This run uses the ASAP7 PDK with modified .lib files. The gates' delay, capacitance and power values were changed, so the results differ from those of the original ASAP7. The other PDK files (.lef, .gds, wire RC) are unchanged.

`config.mk`:
```
export PLATFORM = asap7
export DESIGN_NAME = mem_arbiter
export DESIGN_NICKNAME = d
export VERILOG_FILES = /design/src/rtl/mem_arbiter.sv
export SDC_FILE = /design/constraint.sdc
export NUM_CORES = 1
export LEC_CHECK = 0
export BUFFER_PORTS_ARGS = -buffer_cell BUFx2_ASAP7_75t_R
export CAP_MARGIN = 5
export CORE_ASPECT_RATIO = 1.2
export CORE_MARGIN = 1
export CORE_UTILIZATION = 45
export CORNER = TC
export CTS_CLUSTER_DIAMETER = 20
export DETAILED_ROUTE_END_ITERATION = 8
export GPL_TIMING_DRIVEN = 0
export PLACE_DENSITY = 0.85
export SYNTH_ARGS = -nofsm -noshare
export SYNTH_HDL_FRONTEND = slang
export SYNTH_SLANG_ARGS = --single-unit
export TC_NLDM_LIB_FILES = /design/modified/asap7sc7p5t_AO_RVT_TT_nldm_211120.lib /design/modified/asap7sc7p5t_INVBUF_RVT_TT_nldm_220122.lib /design/modified/asap7sc7p5t_OA_RVT_TT_nldm_211120.lib /design/modified/asap7sc7p5t_SIMPLE_RVT_TT_nldm_211120.lib /design/modified/asap7sc7p5t_SEQ_RVT_TT_nldm_220123.lib
```
`constraint.sdc`:
```
# times in ps, capacitances in fF
create_clock -name clk -period 420 [get_ports clk]
set_clock_uncertainty 10 [all_clocks]
set_input_delay 42 -clock clk [delete_from_list [all_inputs] [get_ports clk]]
set_output_delay 42 -clock clk [all_outputs]
set_load 3 [all_outputs]
```
`src/rtl/mem_arbiter.sv`:
```
// Single-port memory arbiter that shares one memory port between the CPU core and the VGA fetch.
// VGA has fixed priority. A starvation counter forces a CPU grant after a bounded run of VGA grants.
module mem_arbiter #(
  parameter int unsigned       ADDR_W       = 24,
  parameter int unsigned       DATA_W       = 16,
  parameter int unsigned       VGA_ADDR_W   = 15,
  parameter logic [ADDR_W-1:0] VGA_BASE     = '0,
  parameter int unsigned       MEM_LATENCY  = 2,
  parameter int unsigned       STARVE_LIMIT = 4
) (
  input  logic                  clk,
  input  logic                  reset,
  input  logic                  cpu_req,
  input  logic                  cpu_we,
  input  logic [ADDR_W-1:0]     cpu_addr,
  input  logic [DATA_W-1:0]     cpu_wdata,
  output logic                  cpu_ack,
  output logic [DATA_W-1:0]     cpu_rdata,
  input  logic                  vga_req,
  input  logic [VGA_ADDR_W-1:0] vga_addr,
  output logic                  vga_valid,
  output logic [DATA_W-1:0]     vga_rdata,
  output logic                  mem_en,
  output logic                  mem_we,
  output logic [ADDR_W-1:0]     mem_addr,
  output logic [DATA_W-1:0]     mem_wdata,
  input  logic [DATA_W-1:0]     mem_rdata,
  output logic                  busy
);

  localparam int unsigned LAT_W = (MEM_LATENCY > 1) ? $clog2(MEM_LATENCY) : 1;
  localparam int unsigned STV_W = (STARVE_LIMIT > 0) ? $clog2(STARVE_LIMIT + 1) : 1;
  localparam logic [LAT_W-1:0] LAT_LAST = LAT_W'(MEM_LATENCY - 1);
  localparam logic [STV_W-1:0] STV_MAX  = STV_W'(STARVE_LIMIT);

  typedef enum logic [1:0] {
    ST_IDLE  = 2'd0,
    ST_ISSUE = 2'd1,
    ST_WAIT  = 2'd2,
    ST_DONE  = 2'd3
  } state_t;

  state_t             state_q, state_d;
  logic [LAT_W-1:0]   lat_cnt_q, lat_cnt_d;
  logic [STV_W-1:0]   starve_q, starve_d;
  logic               owner_vga_q, owner_vga_d;

  logic               mem_en_d, mem_we_d, cpu_ack_d, vga_valid_d, busy_d;
  logic [ADDR_W-1:0]  mem_addr_d;
  logic [DATA_W-1:0]  mem_wdata_d, cpu_rdata_d, vga_rdata_d;

  // The mem_* registers double as the latched request; they load on the grant edge.
  always_comb begin
    state_d     = state_q;
    lat_cnt_d   = lat_cnt_q;
    starve_d    = starve_q;
    owner_vga_d = owner_vga_q;
    mem_en_d    = 1'b0;
    mem_we_d    = mem_we;
    mem_addr_d  = mem_addr;
    mem_wdata_d = mem_wdata;
    cpu_ack_d   = 1'b0;
    vga_valid_d = 1'b0;
    cpu_rdata_d = cpu_rdata;
    vga_rdata_d = vga_rdata;

    unique case (state_q)
      ST_IDLE: begin
        if (!cpu_req) begin
          starve_d = '0;
        end
        if (vga_req && (!cpu_req || (starve_q < STV_MAX))) begin
          owner_vga_d = 1'b1;
          mem_en_d    = 1'b1;
          mem_we_d    = 1'b0;
          mem_addr_d  = VGA_BASE + ADDR_W'(vga_addr);
          mem_wdata_d = '0;
          state_d     = ST_ISSUE;
          // Winning here with cpu_req high implies starve_q < STV_MAX, so no overflow.
          if (cpu_req) begin
            starve_d = starve_q + STV_W'(1);
          end
        end else if (cpu_req) begin
          owner_vga_d = 1'b0;
          mem_en_d    = 1'b1;
          mem_we_d    = cpu_we;
          mem_addr_d  = cpu_addr;
          mem_wdata_d = cpu_wdata;
          starve_d    = '0;
          state_d     = ST_ISSUE;
        end
      end
      ST_ISSUE: begin
        lat_cnt_d = '0;
        state_d   = ST_WAIT;
      end
      ST_WAIT: begin
        if (lat_cnt_q == LAT_LAST) begin
          state_d = ST_DONE;
          if (owner_vga_q) begin
            vga_valid_d = 1'b1;
            vga_rdata_d = mem_rdata;
          end else begin
            cpu_ack_d = 1'b1;
            if (!mem_we) begin
              cpu_rdata_d = mem_rdata;
            end
          end
        end else begin
          lat_cnt_d = lat_cnt_q + LAT_W'(1);
        end
      end
      ST_DONE: begin
        state_d = ST_IDLE;
      end
      default: begin
        state_d = ST_IDLE;
      end
    endcase

    busy_d = (state_d != ST_IDLE);
  end

  // State and registered outputs.
  always_ff @(posedge clk or negedge reset) begin
    if (!reset) begin
      state_q     <= ST_IDLE;
      lat_cnt_q   <= '0;
      starve_q    <= '0;
      owner_vga_q <= 1'b0;
      mem_en      <= 1'b0;
      mem_we      <= 1'b0;
      mem_addr    <= '0;
      mem_wdata   <= '0;
      cpu_ack     <= 1'b0;
      cpu_rdata   <= '0;
      vga_valid   <= 1'b0;
      vga_rdata   <= '0;
      busy        <= 1'b0;
    end else begin
      state_q     <= state_d;
      lat_cnt_q   <= lat_cnt_d;
      starve_q    <= starve_d;
      owner_vga_q <= owner_vga_d;
      mem_en      <= mem_en_d;
      mem_we      <= mem_we_d;
      mem_addr    <= mem_addr_d;
      mem_wdata   <= mem_wdata_d;
      cpu_ack     <= cpu_ack_d;
      cpu_rdata   <= cpu_rdata_d;
      vga_valid   <= vga_valid_d;
      vga_rdata   <= vga_rdata_d;
      busy        <= busy_d;
    end
  end

endmodule
```
`asap7_excerpts/config.mk`:
```
# Excerpt of asap7/config.mk
# The design's config.mk overrides what is set with ?=.
export DONT_USE_CELLS          = *x1p*_ASAP7* *xp*_ASAP7*
export DONT_USE_CELLS          += SDF* ICG*
export IO_PLACER_H             ?= M4
export IO_PLACER_V             ?= M5
export MIN_ROUTING_LAYER       ?= M2
export MIN_CLK_ROUTING_LAYER   ?= M4
export MAX_ROUTING_LAYER       ?= M7
```
`asap7_excerpts/tech.lef`:
```
# Excerpt of asap7/lef/asap7_tech_1x_201209.lef
LAYER M2
  TYPE ROUTING ;
  DIRECTION HORIZONTAL ;
  WIDTH 0.018 ;
  PITCH 0.045 0.036 ;
END M2
LAYER M3
  TYPE ROUTING ;
  DIRECTION VERTICAL ;
  PITCH 0.036 ;
  WIDTH 0.018 ;
END M3
LAYER M4
  TYPE ROUTING ;
  DIRECTION HORIZONTAL ;
  PITCH 0.048 ;
  WIDTH 0.024 ;
END M4
LAYER M5
  TYPE ROUTING ;
  DIRECTION VERTICAL ;
  PITCH 0.048 ;
  WIDTH 0.024 ;
END M5
LAYER M6
  TYPE ROUTING ;
  DIRECTION HORIZONTAL ;
  PITCH 0.064 ;
  WIDTH 0.032 ;
END M6
LAYER M7
  TYPE ROUTING ;
  DIRECTION VERTICAL ;
  PITCH 0.064 ;
  WIDTH 0.032 ;
  TYPE ROUTING ;
  DIRECTION VERTICAL ;
END M7
# Excerpt of asap7/lef/asap7sc7p5t_28_R_1x_220121a.lef
SITE asap7sc7p5t
  CLASS CORE ;
  SIZE 0.054 BY 0.270 ;
END asap7sc7p5t
```
`asap7_excerpts/setRC.tcl`:
```
# Excerpt of asap7/setRC.tcl
# Resistance in kohm and capacitance in fF, per um of wire. Final timing uses extracted values instead.
set_layer_rc -layer M2 -resistance 4.62311E-02 -capacitance 1.84542E-01
set_layer_rc -layer M3 -resistance 3.63251E-02 -capacitance 1.53955E-01
set_layer_rc -layer M4 -resistance 2.03083E-02 -capacitance 1.89434E-01
set_layer_rc -layer M5 -resistance 1.93005E-02 -capacitance 1.71593E-01
set_layer_rc -layer M6 -resistance 1.18619E-02 -capacitance 1.76146E-01
set_layer_rc -layer M7 -resistance 1.25311E-02 -capacitance 1.47030E-01
set_wire_rc -signal -resistance 3.23151E-02 -capacitance 1.73323E-01
set_wire_rc -clock -resistance 5.13971E-02 -capacitance 1.44549E-01
```
`asap7_excerpts/modified/cells.lib`:
```
/* modified .lib: these are not the original PDK's values */
/* An excerpt, not the whole library; the values are the modified ones that the flow read. It holds,
   for a selection of cell families, the type with the most total area after synthesis (run 1). It
   also covers part of the worst setup path after layout (run 1). Some of that path's arcs have
   their delay table, with only the index points near the path's slews and loads. Of an arc's
   conditions, only those that set its delay on the path are kept. Further tables are examples, with
   their first few index points only. All files have the units and conditions of the first.
   Everything else is left out. */
/* /design/modified/asap7sc7p5t_AO_RVT_TT_nldm_211120.lib (modified) */
library (asap7sc7p5t_AO_RVT_TT_nldm_211120) {
  delay_model : table_lookup;
  capacitive_load_unit (1,ff);
  leakage_power_unit : "1pW";
  time_unit : "1ps";
  voltage_unit : "1V";
  input_threshold_pct_fall : 50;
  input_threshold_pct_rise : 50;
  nom_voltage : 0.7;
  output_threshold_pct_fall : 50;
  output_threshold_pct_rise : 50;
  slew_lower_threshold_pct_fall : 10;
  slew_lower_threshold_pct_rise : 10;
  slew_upper_threshold_pct_fall : 90;
  slew_upper_threshold_pct_rise : 90;
  lu_table_template (delay_template_7x7_x1) {
    variable_1 : input_net_transition;
    variable_2 : total_output_net_capacitance;
  }
  power_lut_template (power_template_7x7_x1) {
    variable_1 : input_transition_time;
    variable_2 : total_output_net_capacitance;
  }
  cell (AO22x1_ASAP7_75t_R) {
    area : 0.13122;
    leakage_power () {
      value : 72.3855;
    }
    pin (Y) {
      direction : output;
      function : "(A1 * A2) + (B1 * B2)";
      max_capacitance : 46.08;
      timing () {
        related_pin : "A1";
        timing_sense : positive_unate;
        timing_type : combinational;
        cell_rise (delay_template_7x7_x1) {
          index_1 ("5, 10, 20");
          index_2 ("0.72, 1.44, 2.88");
          values ( \
            "26.1566, 30.6233, 38.4243", \
            "27.6301, 32.0935, 39.8946", \
            "30.503, 34.9562, 42.7608" \
          );
        }
      }
      internal_power () {
        related_pin : "B2";
        when : "(!A1 * !A2 * B1)";
        rise_power (power_template_7x7_x1) {
          index_1 ("5, 10, 20");
          index_2 ("0.72, 1.44");
          values ( \
            "0.102712, 0.106921", \
            "0.0999108, 0.103691", \
            "0.0951773, 0.0976653" \
          );
        }
      }
    }
    pin (A1) {
      direction : input;
      capacitance : 0.433012;
    }
    pin (A2) {
      direction : input;
      capacitance : 0.473948;
    }
    pin (B1) {
      direction : input;
      capacitance : 0.460441;
    }
    pin (B2) {
      direction : input;
      capacitance : 0.491193;
    }
  }
}
/* /design/modified/asap7sc7p5t_INVBUF_RVT_TT_nldm_220122.lib (modified) */
library (asap7sc7p5t_INVBUF_RVT_TT_nldm_211120) {
  lu_table_template (delay_template_7x7_x1) {
    variable_1 : input_net_transition;
    variable_2 : total_output_net_capacitance;
  }
  power_lut_template (power_template_7x7_x1) {
    variable_1 : input_transition_time;
    variable_2 : total_output_net_capacitance;
  }
  cell (BUFx2_ASAP7_75t_R) {
    area : 0.0729;
    leakage_power () {
      value : 49.1134;
    }
    pin (Y) {
      direction : output;
      function : "A";
      max_capacitance : 92.16;
      timing () {
        related_pin : "A";
        timing_sense : positive_unate;
        timing_type : combinational;
        cell_rise (delay_template_7x7_x1) {
          index_1 ("5, 10");
          index_2 ("1.44, 2.88");
          values ( \
            "18.1674, 21.7244", \
            "20.0745, 23.5567" \
          );
        }
      }
    }
    pin (A) {
      direction : input;
      capacitance : 0.619764;
    }
  }
  cell (INVx1_ASAP7_75t_R) {
    area : 0.04374;
    leakage_power () {
      value : 31.7185;
    }
    pin (Y) {
      direction : output;
      function : "!A";
      max_capacitance : 46.08;
      internal_power () {
        related_pin : "A";
        rise_power (power_template_7x7_x1) {
          index_1 ("5, 10, 20");
          index_2 ("0.72, 1.44, 2.88");
          values ( \
            "0.134949, 0.13848, 0.140866", \
            "0.129023, 0.132354, 0.133374", \
            "0.126945, 0.129051, 0.133237" \
          );
        }
      }
    }
    pin (A) {
      direction : input;
      capacitance : 0.570334;
    }
  }
  cell (INVx2_ASAP7_75t_R) {
    area : 0.05832;
    pin (Y) {
      direction : output;
      function : "!A";
      max_capacitance : 92.16;
      timing () {
        related_pin : "A";
        timing_sense : negative_unate;
        timing_type : combinational;
        cell_rise (delay_template_7x7_x1) {
          index_1 ("40, 80");
          index_2 ("5.76, 11.52, 23.04");
          values ( \
            "35.8764, 51.0843, 80.2113", \
            "49.1494, 69.491, 99.9467" \
          );
        }
      }
    }
    pin (A) {
      direction : input;
      capacitance : 1.09739;
    }
  }
}
/* /design/modified/asap7sc7p5t_OA_RVT_TT_nldm_211120.lib (modified) */
library (asap7sc7p5t_OA_RVT_TT_nldm_211120) {
  lu_table_template (delay_template_7x7_x1) {
    variable_1 : input_net_transition;
    variable_2 : total_output_net_capacitance;
  }
  cell (OA22x2_ASAP7_75t_R) {
    area : 0.1458;
    leakage_power () {
      value : 101.141;
    }
    pin (Y) {
      direction : output;
      function : "(A1 * B1) + (A1 * B2) + (A2 * B1) + (A2 * B2)";
      max_capacitance : 92.16;
    }
    pin (A1) {
      direction : input;
      capacitance : 0.656682;
    }
    pin (A2) {
      direction : input;
      capacitance : 0.703036;
    }
    pin (B1) {
      direction : input;
      capacitance : 0.600182;
    }
    pin (B2) {
      direction : input;
      capacitance : 0.665591;
    }
  }
  cell (OAI21x1_ASAP7_75t_R) {
    area : 0.11664;
    pin (Y) {
      direction : output;
      function : "(!A1 * !A2) + (!B)";
      max_capacitance : 46.08;
      timing () {
        related_pin : "B";
        timing_sense : negative_unate;
        timing_type : combinational;
        when : "(!A1 * A2)";
        cell_fall (delay_template_7x7_x1) {
          index_1 ("20, 40");
          index_2 ("5.76, 11.52");
          values ( \
            "22.6038, 36.1495", \
            "28.1953, 41.6379" \
          );
        }
      }
    }
    pin (A1) {
      direction : input;
      capacitance : 1.33488;
    }
    pin (A2) {
      direction : input;
      capacitance : 1.143;
    }
    pin (B) {
      direction : input;
      capacitance : 1.50083;
    }
  }
}
/* /design/modified/asap7sc7p5t_SIMPLE_RVT_TT_nldm_211120.lib (modified) */
library (asap7sc7p5t_SIMPLE_RVT_TT_nldm_211120) {
  lu_table_template (delay_template_7x7_x1) {
    variable_1 : input_net_transition;
    variable_2 : total_output_net_capacitance;
  }
  cell (AND2x2_ASAP7_75t_R) {
    area : 0.08748;
    leakage_power () {
      value : 79.3866;
    }
    pin (Y) {
      direction : output;
      function : "(A * B)";
      max_capacitance : 92.16;
      timing () {
        related_pin : "B";
        timing_sense : positive_unate;
        timing_type : combinational;
        cell_rise (delay_template_7x7_x1) {
          index_1 ("80, 160");
          index_2 ("1.44, 2.88, 5.76");
          values ( \
            "31.255, 34.4794, 40.0563", \
            "38.9636, 42.3653, 47.9785" \
          );
        }
      }
    }
    pin (A) {
      direction : input;
      capacitance : 0.478493;
    }
    pin (B) {
      direction : input;
      capacitance : 0.521059;
    }
  }
  cell (MAJx3_ASAP7_75t_R) {
    area : 0.1458;
    leakage_power () {
      value : 99.1204;
    }
    pin (Y) {
      direction : output;
      function : "(A * B) + (A * C) + (B * C)";
      max_capacitance : 92.16;
      timing () {
        related_pin : "A";
        timing_sense : positive_unate;
        timing_type : combinational;
        cell_rise (delay_template_7x7_x1) {
          index_1 ("5, 10, 20");
          index_2 ("1.44, 2.88");
          values ( \
            "21.4664, 24.2108", \
            "22.7814, 25.5228", \
            "25.716, 28.4483" \
          );
        }
      }
    }
    pin (A) {
      direction : input;
      capacitance : 0.567167;
    }
    pin (B) {
      direction : input;
      capacitance : 1.07238;
    }
    pin (C) {
      direction : input;
      capacitance : 0.910605;
    }
  }
  cell (NAND2x1_ASAP7_75t_R) {
    area : 0.08748;
    leakage_power () {
      value : 40.1436;
    }
    pin (Y) {
      direction : output;
      function : "(!A) + (!B)";
      max_capacitance : 46.08;
      timing () {
        related_pin : "A";
        timing_sense : negative_unate;
        timing_type : combinational;
        cell_rise (delay_template_7x7_x1) {
          index_1 ("5, 10");
          index_2 ("0.72, 1.44, 2.88");
          values ( \
            "12.5563, 16.143, 23.1386", \
            "14.6319, 18.3363, 25.3086" \
          );
        }
      }
    }
    pin (A) {
      direction : input;
      capacitance : 1.01989;
    }
    pin (B) {
      direction : input;
      capacitance : 1.02004;
    }
  }
  cell (NOR2x2_ASAP7_75t_R) {
    area : 0.1458;
    leakage_power () {
      value : 68.9329;
    }
    pin (Y) {
      direction : output;
      function : "(!A * !B)";
      max_capacitance : 92.16;
      timing () {
        related_pin : "A";
        timing_sense : negative_unate;
        timing_type : combinational;
        cell_rise (delay_template_7x7_x1) {
          index_1 ("5, 10, 20");
          index_2 ("1.44, 2.88");
          values ( \
            "11.4039, 14.9015", \
            "13.2276, 16.7479", \
            "16.1043, 20.0361" \
          );
        }
      }
    }
    pin (A) {
      direction : input;
      capacitance : 1.77633;
    }
    pin (B) {
      direction : input;
      capacitance : 1.88676;
    }
  }
  cell (OR2x2_ASAP7_75t_R) {
    area : 0.08748;
    leakage_power () {
      value : 63.0781;
    }
    pin (Y) {
      direction : output;
      function : "(A) + (B)";
      max_capacitance : 92.16;
      timing () {
        related_pin : "A";
        timing_sense : positive_unate;
        timing_type : combinational;
        cell_rise (delay_template_7x7_x1) {
          index_1 ("5, 10");
          index_2 ("1.44, 2.88");
          values ( \
            "20.3722, 24.0869", \
            "22.3147, 26.047" \
          );
        }
      }
    }
    pin (A) {
      direction : input;
      capacitance : 0.516851;
    }
    pin (B) {
      direction : input;
      capacitance : 0.531179;
    }
  }
  cell (TIEHIx1_ASAP7_75t_R) {
    area : 0.04374;
    leakage_power () {
      value : 0.447185;
    }
    pin (H) {
      direction : output;
      function : "1";
    }
  }
  cell (XOR2x2_ASAP7_75t_R) {
    area : 0.16038;
    leakage_power () {
      value : 117.255;
    }
    pin (Y) {
      direction : output;
      function : "(A * !B) + (!A * B)";
      max_capacitance : 92.16;
      timing () {
        related_pin : "A";
        timing_sense : positive_unate;
        timing_type : combinational;
        when : "!B";
        cell_rise (delay_template_7x7_x1) {
          index_1 ("5, 10, 20");
          index_2 ("1.44, 2.88, 5.76");
          values ( \
            "29.7885, 34.8405, 43.4988", \
            "31.3485, 36.397, 45.0552", \
            "34.241, 39.266, 47.894" \
          );
        }
      }
    }
    pin (A) {
      direction : input;
      capacitance : 1.08659;
    }
    pin (B) {
      direction : input;
      capacitance : 1.147;
    }
  }
}
/* /design/modified/asap7sc7p5t_SEQ_RVT_TT_nldm_220123.lib (modified) */
library (asap7sc7p5t_SEQ_RVT_TT_nldm_220123) {
  lu_table_template (delay_template_7x7) {
    variable_1 : input_net_transition;
    variable_2 : total_output_net_capacitance;
  }
  power_lut_template (passive_power_template_7x1) {
    variable_1 : input_transition_time;
  }
  cell (DFFASRHQNx1_ASAP7_75t_R) {
    area : 0.37908;
    leakage_power () {
      value : 115.422;
    }
    pin (QN) {
      direction : output;
      function : "IQN";
      max_capacitance : 46.08;
      timing () {
        related_pin : "CLK";
        timing_sense : non_unate;
        timing_type : rising_edge;
        cell_rise (delay_template_7x7) {
          index_1 ("10, 20, 40");
          index_2 ("5.76, 11.52, 23.04");
          values ( \
            "106.707, 138.754, 199.478", \
            "111.14, 143.215, 203.733", \
            "118.503, 150.546, 211.271" \
          );
        }
      }
    }
    pin (CLK) {
      direction : input;
      capacitance : 0.374948;
      internal_power () {
        when : "(!D * !RESETN * !SETN * !QN)";
        rise_power (passive_power_template_7x1) {
          index_1 ("5, 10");
          values ( \
            "0.210941, 0.208645" \
          );
        }
      }
    }
    pin (D) {
      direction : input;
      capacitance : 0.45496;
    }
    pin (RESETN) {
      direction : input;
      capacitance : 0.59923;
    }
    pin (SETN) {
      direction : input;
      capacitance : 0.874355;
    }
    ff (IQN,IQNN) {
      clear : "!SETN";
      clocked_on : "CLK";
      next_state : "!D";
      preset : "!RESETN";
    }
  }
}
```
Results with the modified .lib:
* The excerpt's cells in the synthesized netlist (run 1) *
cells by type
  cell                           number  area (um2)
  DFFASRHQNx1                    84      31.843
  INVx1                          83      3.630
  AO22x1                         27      3.543
  AND2x2                         31      2.712
  OA22x2                         15      2.187
  NAND2x1                        18      1.575
  BUFx2                          7       0.510
  OAI21x1                        3       0.350
  OR2x2                          2       0.175
  XOR2x2                         1       0.160
  MAJx3                          1       0.146
  NOR2x2                         1       0.146
  INVx2                          2       0.117
  TIEHIx1                        1       0.044
  types not in the excerpt (16)  69      6.809
  all cells                      345     53.946

* Slew, load and delay along the final worst setup path (run 1) *
Loads are pin plus wire capacitance. Wire resistance can move a delay away from a plain table lookup.

launch
  path type = register -> register
  clock arrival at the launching flip-flop = 66.7 ps

arc by arc
  cell         pins       transitions   wire delay to the input (ps)  input transition (ps)  fanout  load capacitance (fF)  cell delay (ps)  arrival at the output (ps)
  DFFASRHQNx1  CLK to QN  rise to rise  0.0                           23.6                   5       5.92                   113.0            179.7
  AND2x2       B to Y     rise to rise  0.9                           87.3                   4       4.23                   37.7             218.2
  OAI21x1      B to Y     rise to fall  0.4                           22.5                   9       9.24                   31.2             249.8
  INVx2        A to Y     fall to rise  0.3                           53.3                   8       6.92                   43.3             293.4
  BUFx3        A to Y     rise to rise  1.0                           54.9                   10      8.76                   40.8             335.2
  OA22x2       A2 to Y    rise to rise  1.8                           34.3                   1       1.00                   23.8             360.9
  BUFx2        A to Y     rise to rise  0.1                           8.6                    1       0.52                   17.3             378.4

end of the path
  arrival time = 378.4 ps
  data required time = 458.6 ps
  setup slack = 80.2 ps

Results with the modified .lib:
==> results of run 1 <==
==> worst max-delay path, cell delays in order, from the launching register on <==
cell and delay [ps]:
DFFASRHQNx1_ASAP7_75t_R 113, AND2x2_ASAP7_75t_R 38, OAI21x1_ASAP7_75t_R 31, INVx2_ASAP7_75t_R 43, BUFx3_ASAP7_75t_R 41, OA22x2_ASAP7_75t_R 24, BUFx2_ASAP7_75t_R 17
==> logic make-up (layout without fill, tap and decap cells) <==
| kind of cell | count (synthesis) | count (layout) | share of synthesized area |
|---|---|---|---|
| flip-flops | 84 | 84 | 0.5903 |
| adder cells (fa/ha/maj) | 1 | 1 | 0.002703 |
| AO/OA/AOI/OAI | 96 | 96 | 0.2032 |
| AND/OR/NAND/NOR | 60 | 60 | 0.09973 |
| other | 1 | 84 | 0.0008108 |
| buffers and inverters | 102 | 391 | 0.1003 |
| XOR/XNOR | 1 | 1 | 0.002973 |
==> metal layers <==
| layer | up-vias | global-route usage |
|---|---|---|
| M7 | - | 0 |
| M4 | 79 | 0.04731 |
| M5 | 0 | 0.03378 |
| M6 | 0 | 0 |
| M3 | 390 | 0.2036 |
| M2 | 2449 | 0.1999 |
| M1 | 1735 | - |
==> per-stage QoR <==
step	cell area [um2]	worst slack [ps]	instances
6_report	82.06	80.24	805
5_1_grt	82.06	72.47	805
4_1_cts	80.55	83.19	788
3_5_place_dp	71.22	92.52	668
3_3_place_gp	71.22	101.3	668
2_1_floorplan	57.58	119.7	428
==> final timing paths <==
check / startpoint / endpoint / slack (ps) / depth (start not counted)
max in group asynchronous: reset / mem_addr[15] / 302 / 5
min in group asynchronous: reset / cpu_rdata[2] / 14 / 5
max: state_q[0] / mem_addr[7] / 80 / 6
max reg2reg: state_q[0] / mem_addr[7] / 80 / 6
min: cpu_wdata[12] / mem_wdata[12] / 3 / 3
min reg2reg: owner_vga_q / owner_vga_q / 72 / 1
==> power by group through the flow <==
stage                     logic (mW)  registers [mW]  clock network (mW)
after floorplan                0.432           0.349                   0
final                          0.674           0.351               0.162
after global routing           0.702           0.357               0.171
after global placement         0.623           0.354                   0
after detailed placement       0.629           0.357                   0
after CTS                      0.665           0.351               0.164
==> final cells by class <==
type,instances,area (um2),share of cell area
clock buffers,11,1.327,0.01617
flip-flops and latches,84,31.84,0.3881
repair buffers,273,20.16,0.2457
plain buffers,15,1.473,0.01795
inverters,87,3.937,0.04797
tie cells,84,3.674,0.04478
clock inverters,5,0.4228,0.005153
well taps,88,2.566,0.03127
multi-input cells,158,16.65,0.2029
==> placed cells by master, fill, tap and decap left out, types with 2 or more instances in the layout <==
cell type,Yosys,final
BUFx2_ASAP7_75t_R,7,278
DFFASRHQNx1_ASAP7_75t_R,84,84
TIEHIx1_ASAP7_75t_R,1,84
INVx1_ASAP7_75t_R,83,83
AND2x2_ASAP7_75t_R,31,31
AO22x1_ASAP7_75t_R,27,27
AO21x1_ASAP7_75t_R,23,23
NAND2x1_ASAP7_75t_R,18,18
OA21x2_ASAP7_75t_R,18,18
OA22x2_ASAP7_75t_R,15,15
AO21x2_ASAP7_75t_R,9,9
BUFx4_ASAP7_75t_R,0,9
BUFx3_ASAP7_75t_R,5,6
INVx2_ASAP7_75t_R,2,3
OAI21x1_ASAP7_75t_R,3,3
AND3x1_ASAP7_75t_R,3,3
INVx3_ASAP7_75t_R,1,2
OR2x2_ASAP7_75t_R,2,2
INVx5_ASAP7_75t_R,0,2
BUFx10_ASAP7_75t_R,0,2
==> flip-flops by register name (all words and copies together) (netlist names) <==
register     count
mem_en           1
mem_addr        24
owner_vga_q      1
lat_cnt_q        1
mem_wdata       16
cpu_rdata       16
vga_rdata       16
mem_we           1
state_q          2
cpu_ack          1
busy             1
vga_valid        1
starve_q         3
==> run summary, run 1 <==
FLOORPLANNING
------------------------------------------------------------------------------------------------------
Y dimension of the die                                                                        13.99 um
FP Rows                                                                                             44
Total core area                                                                              118.0 um2
Top-Level Pins                                                                                     153
Full die area                                                                                167.8 um2
Width of the die                                                                              11.99 um
Initial core utilization                                                                        0.4570

STA
------------------------------------------------------------------------------------------------------
Tcrit/Tclk final                                                                                0.8089
Worst max-slew margin expressed relative to the limit                                           0.4789
Total count of max-transition violations in the final report                                         0
Final-layout worst hold slack                                                                 2.806 ps
Max Clock Freq                                                                                2943 MHz
Final setup violation count                                                                          0
Hold Violations, Final                                                                               0
Unrepaired setup endpoints after global routing                                                  false
Final Critical Period                                                                         339.8 ps
Worst-Margin Slew                                                                             166.8 ps
Setup Total Neg Slack                                                                             0 ps

ROUTING
------------------------------------------------------------------------------------------------------
M3 Routed Length                                                                                673 um
Remaining antenna violation count                                                                    0
Vias per cell                                                                                    5.780
Total via count in the routed design                                                              4653
Pre-Repair DR Iteration Count                                                                        3
Wirelength, routed                                                                            1.369 mm
Highest routed layer                                                                                M5
Wirelength per Cell                                                                           1.701 um
Final routed DRC violation total                                                                     0
M4 WL post-DR                                                                                   168 um
WL M2                                                                                           464 um
Initial DRC Count                                                                                  100

GRT
------------------------------------------------------------------------------------------------------
Via count of the first global-routing pass                                                        4596
Wire length of the first global-routing pass                                                  2.169 mm
Total track usage                                                                              0.09892
Total global routing overflow                                                                        0
Pin count of the biggest net entering global routing                                                85

POWER AND IR DROP
------------------------------------------------------------------------------------------------------
Post-layout total power                                                                       1.187 mW
Max VDD drop                                                                                  6.074 mV
Switching pwr                                                                                0.4490 mW
Combinational cell fraction of total power                                                       0.568
Switching power share of the total                                                              0.3782
Clock share of power                                                                             0.137
Reg power frac                                                                                   0.296
Power density of the placed cells                                                         14470 nW/um2
Leakage dissipation                                                                           23.93 nW
Cell internal power dissipation                                                              0.7381 mW

SYNTHESIS
------------------------------------------------------------------------------------------------------
Most frequently used flop master after synthesis                                          DFFASRHQNx1_ASAP7_75t_R
Largest area contributor in the synthesized netlist                                       DFFASRHQNx1_ASAP7_75t_R
Yosys top cell area share                                                                       0.5903
Portion of the post-synthesis area used by sequential elements                                  0.5903
Largest cells by area after synthesis                                                     DFFASRHQNx1_ASAP7_75t_R 59%, INVx1_ASAP7_75t_R 6.7%, AO22x1_ASAP7_75t_R 6.6%
Number of warning messages in the yosys log                                                          1
Synthesized area divided by synthesized cell count                                          0.1564 um2
Top cells by instance count after synthesis                                               84 x DFFASRHQNx1_ASAP7_75t_R, 83 x INVx1_ASAP7_75t_R, 31 x AND2x2_ASAP7_75t_R
Unique masters post-synth                                                                           30
Most repeated cell in the gate-level netlist after synthesis                              DFFASRHQNx1_ASAP7_75t_R
Netlist area before placement                                                                53.95 um2
Async set-or-reset flop fraction in the synthesized netlist                                      1.000
Mapped Cells                                                                                       345
Synthesis-stage register bit count                                                                  84

STATUS
------------------------------------------------------------------------------------------------------
Outcome                                                                                   finished, final reports clean

CRITICAL PATH
------------------------------------------------------------------------------------------------------
Crit path capture type                                                                        register
Crit path launch type                                                                         register
Peak fanout along the critical path                                                                 10
Critical path required time                                                                     459 ps
Crit path kind                                                                                 reg2reg
Worst Path Arrival                                                                              378 ps

PLACE
------------------------------------------------------------------------------------------------------
Quantity of I/O buffers inserted on ports                                                          152
Placer congestion estimate                                                                      0.5607
Sum of net half-perimeters after detailed placement                                           917.5 um

FINAL LAYOUT
------------------------------------------------------------------------------------------------------
Ratio of cells with drive above 1 in the final layout                                           0.5397
Synthesis-to-finish area growth                                                                 52.11%
FILL cells                                                                                         557
Nets@finish                                                                                        788
# diodes                                                                                             0
Final cell utilization of the core                                                              0.6952

CTS
------------------------------------------------------------------------------------------------------
Clock tree from TritonCTS                                                                        built
Number of hold buffers added after CTS                                                             104
Clock buffer depth                                                                                   2
CTS H-tree depth                                                                                     3
Clock transition at the register clock pins on the worst setup and hold paths after CTS          24 ps
Post-cts repair resize count                                                                         0
Buffer cell driving the clock tree root                                                   BUFx4_ASAP7_75t_R
Worst-skew pair later-pin latency                                                                68 ps
Number of sinks on the clock net                                                                    84
Count of buffers added by post-CTS timing repair for setup                                           0
Clock buffer count from CTS                                                                          9

MIN PATH
------------------------------------------------------------------------------------------------------
Tightest Hold Check Type                                                                        in2reg

JOB
------------------------------------------------------------------------------------------------------
Max-cap violations                                                                                   0

Power figures use the tool's default switching activity.
==> run 2, diff against run 1 <==
ABC_AREA = 1   (was unset)
PLACE_DENSITY = 0.83   (was 0.85)
clock period = 317 ps   (was 420 ps; I/O delays follow)
Results with the modified .lib:
==> run summary, run 2 <==
SYNTHESIS
------------------------------------------------------------------------------------------------------
Most repeated cell in the gate-level netlist after synthesis                              INVx1_ASAP7_75t_R
Unique masters post-synth                                                                           26   -13%
Netlist area before placement                                                                62.04 um2   +15%
Synthesized-area fraction occupied by adder cells                                                    0   -0.002703
Main combinational cell family by area after synthesis                                    compound AO/OA/AOI/OAI gates
Area share of and/or/nand/nor cells after synthesis                                             0.1116   +0.01190
Largest area contributor in the synthesized netlist                                       DFFASRHQNx1_ASAP7_75t_R
Portion of the post-synthesis area used by sequential elements                                  0.5133   -0.07699
Synthesis-stage register bit count                                                                  84   unchanged
Yosys top cell area share                                                                       0.5133   -0.07699
Share of the synthesized netlist area taken by xor and xnor gates                             0.002585   -0.0003878
Compound-cell area share of the yosys netlist                                                   0.2371   +0.03389
Top cells by instance count after synthesis                                               143 x INVx1_ASAP7_75t_R, 121 x OAI21x1_ASAP7_75t_R, 84 x DFFASRHQNx1_ASAP7_75t_R
Most frequently used flop master after synthesis                                          DFFASRHQNx1_ASAP7_75t_R
Mapped Cells                                                                                       449   +30%
Async set-or-reset flop fraction in the synthesized netlist                                      1.000   unchanged
Number of warning messages in the yosys log                                                          1   unchanged
Synthesized area divided by synthesized cell count                                          0.1382 um2   -12%
Largest cells by area after synthesis                                                     DFFASRHQNx1_ASAP7_75t_R 51%, OAI21x1_ASAP7_75t_R 23%, INVx1_ASAP7_75t_R 10%

POWER AND IR DROP
------------------------------------------------------------------------------------------------------
Post-layout total power                                                                       1.732 mW   +46%
Power density of the placed cells                                                         18260 nW/um2   +26%
Max VDD drop                                                                                  9.283 mV   +53%
Cell internal power dissipation                                                              0.9401 mW   +27%
Switching power share of the total                                                              0.4572   +0.07892
Reg power frac                                                                                   0.253   -0.043
Clock share of power                                                                             0.104   -0.033
Combinational cell fraction of total power                                                       0.643   +0.075
Switching pwr                                                                                0.7918 mW   +76%
Leakage dissipation                                                                           27.56 nW   +15%

FINAL LAYOUT
------------------------------------------------------------------------------------------------------
Non-filler cells, final                                                                            975   +21%
Commonest cells after routing, fill and taps aside                                        331 x BUFx2_ASAP7_75t_R, 145 x INVx1_ASAP7_75t_R, 121 x OAI21x1_ASAP7_75t_R
Most common cell after layout, fill and taps aside                                        BUFx2_ASAP7_75t_R
Register Area                                                                                31.84 um2   unchanged
Synthesis-to-finish area growth                                                                 52.86%
Final cell utilization of the core                                                              0.6989   +0.003746
Register with the highest flop count                                                          mem_addr
Area occupied by multi-input gates                                                           21.80 um2   +31%
Max FFs per register                                                                                24   unchanged
FILL cells                                                                                         601   +7.9%
Ratio of cells with drive above 1 in the final layout                                           0.4484   -0.09139
Nets@finish                                                                                        952   +21%
Post-route cell area                                                                         94.83 um2   +16%
# diodes                                                                                             0   unchanged

CTS
------------------------------------------------------------------------------------------------------
Worst-skew pair later-pin latency                                                                68 ps   about the same
Clock buffer count from CTS                                                                          9   unchanged
Number of sinks on the clock net                                                                    84   unchanged
Clock transition at the register clock pins on the worst setup and hold paths after CTS          23 ps   about the same
Clock tree from TritonCTS                                                                        built
Buffer cell driving the clock tree root                                                   BUFx4_ASAP7_75t_R
CTS H-tree depth                                                                                     3   unchanged
Clock buffer depth                                                                                   2   unchanged

STA
------------------------------------------------------------------------------------------------------
Hold Violations, Final                                                                               0   unchanged
Final setup violation count                                                                          0   unchanged
Final Critical Period                                                                         311.5 ps   -28.23 ps
Unrepaired setup endpoints after global routing                                                   true
Worst max-slew margin expressed relative to the limit                                           0.6133   +0.1344
Worst-Margin Slew                                                                             123.8 ps   -43.00 ps
Setup Total Neg Slack                                                                             0 ps   unchanged
Tcrit/Tclk final                                                                                0.9827   +0.1738
Total count of max-transition violations in the final report                                         0   unchanged
Max Clock Freq                                                                                3210 MHz   +9.1%

CRITICAL PATH
------------------------------------------------------------------------------------------------------
Peak fanout along the critical path                                                                 10   unchanged
Register-to-register path setup slack                                                             5 ps   -75 ps
R2r worst-path depth                                                                                 7   +1
Worst reg2reg path endpoint                                                                mem_addr[7]
Crit path kind                                                                                 reg2reg
Start of the worst register-to-register path                                                state_q[0]
Worst Path Arrival                                                                              349 ps   -29 ps
Crit path launch type                                                                         register
Crit path capture type                                                                        register
Critical path required time                                                                     355 ps   -104 ps

PLACE
------------------------------------------------------------------------------------------------------
Number of placed instances with taps included                                                      780   +17%
Placer congestion estimate                                                                      0.5542   -1.2%
Area of placed instances                                                                     80.07 um2   +12%
Sum of net half-perimeters after detailed placement                                           1.031 mm   +12%
Quantity of I/O buffers inserted on ports                                                          152   unchanged

FLOORPLANNING
------------------------------------------------------------------------------------------------------
Full die area                                                                                189.0 um2   +13%
FP Rows                                                                                             47   +6.8%
Top-Level Pins                                                                                     153   unchanged
Width of the die                                                                              12.72 um   +6.0%
Initial core utilization                                                                        0.4572   about the same
Total core area                                                                              135.7 um2   +15%
Y dimension of the die                                                                        14.86 um   +6.2%

ROUTING
------------------------------------------------------------------------------------------------------
Wirelength, routed                                                                            1.602 mm   +17%
Initial DRC Count                                                                                   94   -6.0%
Pre-Repair DR Iteration Count                                                                        3   unchanged
Wirelength per Cell                                                                           1.643 um   -3.4%
Final routed DRC violation total                                                                     0   unchanged
Vias per cell                                                                                    5.621   -2.8%
Remaining antenna violation count                                                                    0   unchanged
Total via count in the routed design                                                              5480   +18%

MIN PATH
------------------------------------------------------------------------------------------------------
WHS Endpoint                                                                              mem_addr[18]
Worst hold start                                                                          cpu_addr[18]
Tightest Hold Check Type                                                                        in2reg
Count of cells along the worst hold path                                                             5   +2

STATUS
------------------------------------------------------------------------------------------------------
Outcome                                                                                   finished, final reports clean

JOB
------------------------------------------------------------------------------------------------------
Max-cap violations                                                                                   0   unchanged

GRT
------------------------------------------------------------------------------------------------------
Total track usage                                                                               0.1051   +0.006222
Via count of the first global-routing pass                                                        5522   +20%
Wire length of the first global-routing pass                                                  2.583 mm   +19%
Total global routing overflow                                                                        0   unchanged
Pin count of the biggest net entering global routing                                                36   -58%

## run 2: power by group through the flow
stage                     Combinational (mW)  Clock [mW]  Sequential (mW)
after floorplan                        0.725           0            0.443
after global placement                 0.986           0            0.447
after detailed placement                1.00           0            0.449
after CTS                               1.09       0.183            0.438
after global routing                    1.16       0.194            0.445
final                                   1.11       0.180            0.438
## run 2: routing by layer
layer / track usage / up-vias / wire length, um
M7: 0 / - / 0
M5: 0.04578 / 0 / 102
M1: - / 2087 / -
M3: 0.2290 / 425 / 857
M6: 0 / 0 / 0
M2: 0.2049 / 2869 / 473
M4: 0.03203 / 99 / 168
## run 2: final cells by class
type	count	area share
inverters	146	0.06827
clock buffers	10	0.01092
repair buffers	333	0.2612
multi-input cells	200	0.2299
well taps	94	0.02891
plain buffers	18	0.02245
tie cells	84	0.03875
flip-flops and latches	84	0.3358
clock inverters	6	0.003844
## run 2: worst max-delay path, stage by stage (launching register included)
cell	delay (ps)
DFFASRHQNx1_ASAP7_75t_R	100
NAND2x2_ASAP7_75t_R	35
NOR2x2_ASAP7_75t_R	22
BUFx12f_ASAP7_75t_R	27
INVx4_ASAP7_75t_R	24
BUFx4f_ASAP7_75t_R	37
NAND2x1_ASAP7_75t_R	23
OAI21x1_ASAP7_75t_R	9
## run 2: repair_timing
action                     4_1_cts  5_1_grt
pin swaps                        0        1
setup buffers                    3        1
resized for setup                2        8
hold buffers                   161       14
setup endpoints to repair       39       48
hold endpoints to repair        96       14
## run 2: per-stage QoR
stage	worst slack (ps)	hold slack (ps)
finish	5.478	4.211
global route	-1.555	0.05060
CTS	2.219	-6.785
detailed placement	-12.35	32.52
global placement	-9.827	42.72
floorplan	11.60	-6.235
## run 2: worst max-delay path by stage
| stage | start | to | slack (ps) | depth (start not counted) |
|---|---|---|---|---|
| final | state_q[0] | mem_addr[7] | 5 | 7 |
| after detailed placement | state_q[1] | mem_addr[17] | -12 | 7 |
| after CTS | state_q[0] | vga_rdata[12] | 2 | 6 |
| after global placement | state_q[0] | mem_addr[17] | -10 | 7 |
| after global routing | state_q[0] | mem_addr[7] | -2 | 7 |
| after floorplan | state_q[1] | mem_addr[15] | 12 | 7 |
## run 2: logic make-up after synthesis
logic type,count (synthesis)
AOI/OAI and AO/OA,126
xor gates and xnor gates,1
buffers and inverters,164
DFF,84
other,1
and+or+nand+nor,73
==> run 3, diff against run 2 <==
CORE_UTILIZATION = 53   (was 45)
PLACE_DENSITY = 0.94   (was 0.83)
Results with the modified .lib:
==> run summary, run 3 (synthesized netlist as in run 2, its figures left out) <==
STATUS
------------------------------------------------------------------------------------------------------
Outcome                                                                                   finished with violations
Violations in the final reports                                                           setup timing

CTS
------------------------------------------------------------------------------------------------------
Clock buffer depth                                                                                   2   unchanged
Clock buffer count from CTS                                                                          9   unchanged
Buffer cell driving the clock tree root                                                   BUFx4_ASAP7_75t_R
Clock transition at the register clock pins on the worst setup and hold paths after CTS          25 ps   +2 ps
Clock tree from TritonCTS                                                                        built
CTS H-tree depth                                                                                     3   unchanged
Number of sinks on the clock net                                                                    84   unchanged
Worst-skew pair later-pin latency                                                                68 ps   about the same

ROUTING
------------------------------------------------------------------------------------------------------
Wirelength per Cell                                                                           1.886 um   +15%
Initial DRC Count                                                                                  131   +39%
Final routed DRC violation total                                                                     0   unchanged
Vias per cell                                                                                    5.882   +4.7%
Remaining antenna violation count                                                                    0   unchanged
Pre-Repair DR Iteration Count                                                                        4   +1
Wirelength, routed                                                                            1.790 mm   +12%
WL M2                                                                                           478 um   +1.1%
Total via count in the routed design                                                              5582   +1.9%
M3 Routed Length                                                                                998 um   +16%
M4 WL post-DR                                                                                   187 um   +11%
Highest routed layer                                                                                M5

FINAL LAYOUT
------------------------------------------------------------------------------------------------------
Max FFs per register                                                                                24   unchanged
Register with the highest flop count                                                          mem_addr
Synthesis-to-finish area growth                                                                 50.98%
Register Area                                                                                31.84 um2   unchanged
Most common cell after layout, fill and taps aside                                        BUFx2_ASAP7_75t_R
Ratio of cells with drive above 1 in the final layout                                           0.4380   -0.01035
Nets@finish                                                                                        934   -1.9%
Area occupied by multi-input gates                                                           21.80 um2   unchanged
FILL cells                                                                                         420   -30%
# diodes                                                                                             0   unchanged
Commonest cells after routing, fill and taps aside                                        308 x BUFx2_ASAP7_75t_R, 144 x INVx1_ASAP7_75t_R, 121 x OAI21x1_ASAP7_75t_R
Non-filler cells, final                                                                            949   -2.7%

FLOORPLANNING
------------------------------------------------------------------------------------------------------
Width of the die                                                                              11.88 um   -6.6%
Top-Level Pins                                                                                     153   unchanged
FP Rows                                                                                             43   -8.5%
Initial core utilization                                                                        0.5437   +0.08647
Total core area                                                                              114.1 um2   -16%
Full die area                                                                                164.5 um2   -13%
Y dimension of the die                                                                        13.85 um   -6.8%

JOB
------------------------------------------------------------------------------------------------------
Max-cap violations                                                                                   0   unchanged

STA
------------------------------------------------------------------------------------------------------
Total count of max-transition violations in the final report                                         0   unchanged
Max Clock Freq                                                                                3142 MHz   -2.1%
Tcrit/Tclk final                                                                                 1.004   +0.02136
Hold Violations, Final                                                                               0   unchanged
Smallest setup slack after layout                                                            -1.292 ps   -6.770 ps
Worst-Margin Slew                                                                             119.2 ps   -4.508 ps
Unrepaired setup endpoints after global routing                                                   true
Final setup violation count                                                                          1   +1
Final Critical Period                                                                         318.3 ps   +6.770 ps
Worst max-slew margin expressed relative to the limit                                           0.6274   +0.01409

CRITICAL PATH
------------------------------------------------------------------------------------------------------
Critical path required time                                                                     352 ps   -2 ps
Worst Path Arrival                                                                              354 ps   +5 ps
Peak fanout along the critical path                                                                 10   unchanged
Crit path kind                                                                                 reg2reg
Crit path launch type                                                                         register
Crit path capture type                                                                        register

GRT
------------------------------------------------------------------------------------------------------
Total track usage                                                                               0.1301   +0.02493
Wire length of the first global-routing pass                                                  2.697 mm   +4.4%
Pin count of the biggest net entering global routing                                                36   unchanged
Via count of the first global-routing pass                                                        5659   +2.5%
Total global routing overflow                                                                        0   unchanged

PLACE
------------------------------------------------------------------------------------------------------
Quantity of I/O buffers inserted on ports                                                          152   unchanged
Placer congestion estimate                                                                      0.5436   -1.9%
Minimum setup slack after placement                                                          -12.42 ps   -0.06580 ps
Sum of net half-perimeters after detailed placement                                           1.057 mm   +2.6%
Number of placed instances with taps included                                                      772   -1.0%

POWER AND IR DROP
------------------------------------------------------------------------------------------------------
Leakage dissipation                                                                           27.37 nW   -0.70%
Power density of the placed cells                                                         18860 nW/um2   +3.3%
Max VDD drop                                                                                  10.94 mV   +18%

MIN PATH
------------------------------------------------------------------------------------------------------
Tightest Hold Check Type                                                                        in2reg

-- run 3: critical path, stage by stage, from the launching register on --
cell and delay (ps):
DFFASRHQNx1_ASAP7_75t_R 106, NAND2x2_ASAP7_75t_R 40, NOR2x2_ASAP7_75t_R 24, BUFx12f_ASAP7_75t_R 29, INVx6_ASAP7_75t_R 20, BUFx6f_ASAP7_75t_R 29, NAND2x1_ASAP7_75t_R 20, OAI21x1_ASAP7_75t_R 10
-- run 3: layout make-up --
type,instances,area share
timing repair buffer,315,0.2519
buffer,18,0.02304
clock buffer,12,0.01448
inverter,146,0.06943
multi-input combinational,200,0.2327
tap,86,0.02677
sequential,84,0.3400
clock inverter,4,0.002491
tie,84,0.03923
-- run 3: power breakdown --
group / internal, mW / total (mW) / leakage (nW) / switching (mW)
logic: 0.452 / 1.12 / 21.0 / 0.664
clock network: 0.112 / 0.207 / 0.735 / 0.0945
registers: 0.394 / 0.444 / 5.63 / 0.0507
total: 0.957 / 1.77 / 27.4 / 0.809
-- run 3: per-stage QoR --
step	cell area [um2]	TNS, ps	utilization	hold WS [ps]	total power, mW
5_1_grt	93.66	-188.8	0.8209	-0.1233	1.825
2_1_floorplan	65.67	0	-	-6.235	1.168
3_5_place_dp	79.90	-196.4	0.7002	28.95	1.452
4_1_cts	92.77	-13.86	0.8131	0.6506	1.716
3_3_place_gp	79.26	-62.99	0.6946	42.67	1.429
6_report	93.66	-1.292	0.8209	3.135	1.767
-- run 3: what timing repair did --
action | in CTS | in global routing
hold endpoints to repair | 96 | 2
resized for setup | 4 | 9
pin swaps | 1 | 2
hold buffers | 150 | 2
setup buffers | 3 | 6
endpoints found under the setup margin | 39 | 45
-- run 3: layer usage --
metal | vias up | track usage
M1 | 2051 | -
M2 | 2967 | 0.2320
M3 | 448 | 0.2973
M4 | 116 | 0.03741
M5 | 0 | 0.06468
M6 | 0 | 0
M7 | - | 0
-- run 3: worst paths after layout --
path / startpoint / endpoint / slack, ps / cells past startpoint
max in group asynchronous: reset / vga_rdata[6] / 231 / 5
worst min register to register: cpu_rdata[3] / cpu_rdata[3] / 73 / 3
worst max register to register: state_q[1] / mem_wdata[1] / -1 / 7
worst min-delay path: cpu_wdata[13] / mem_wdata[13] / 3 / 5
min in group asynchronous: reset / vga_rdata[15] / 21 / 5
worst max-delay path: state_q[1] / mem_wdata[1] / -1 / 7
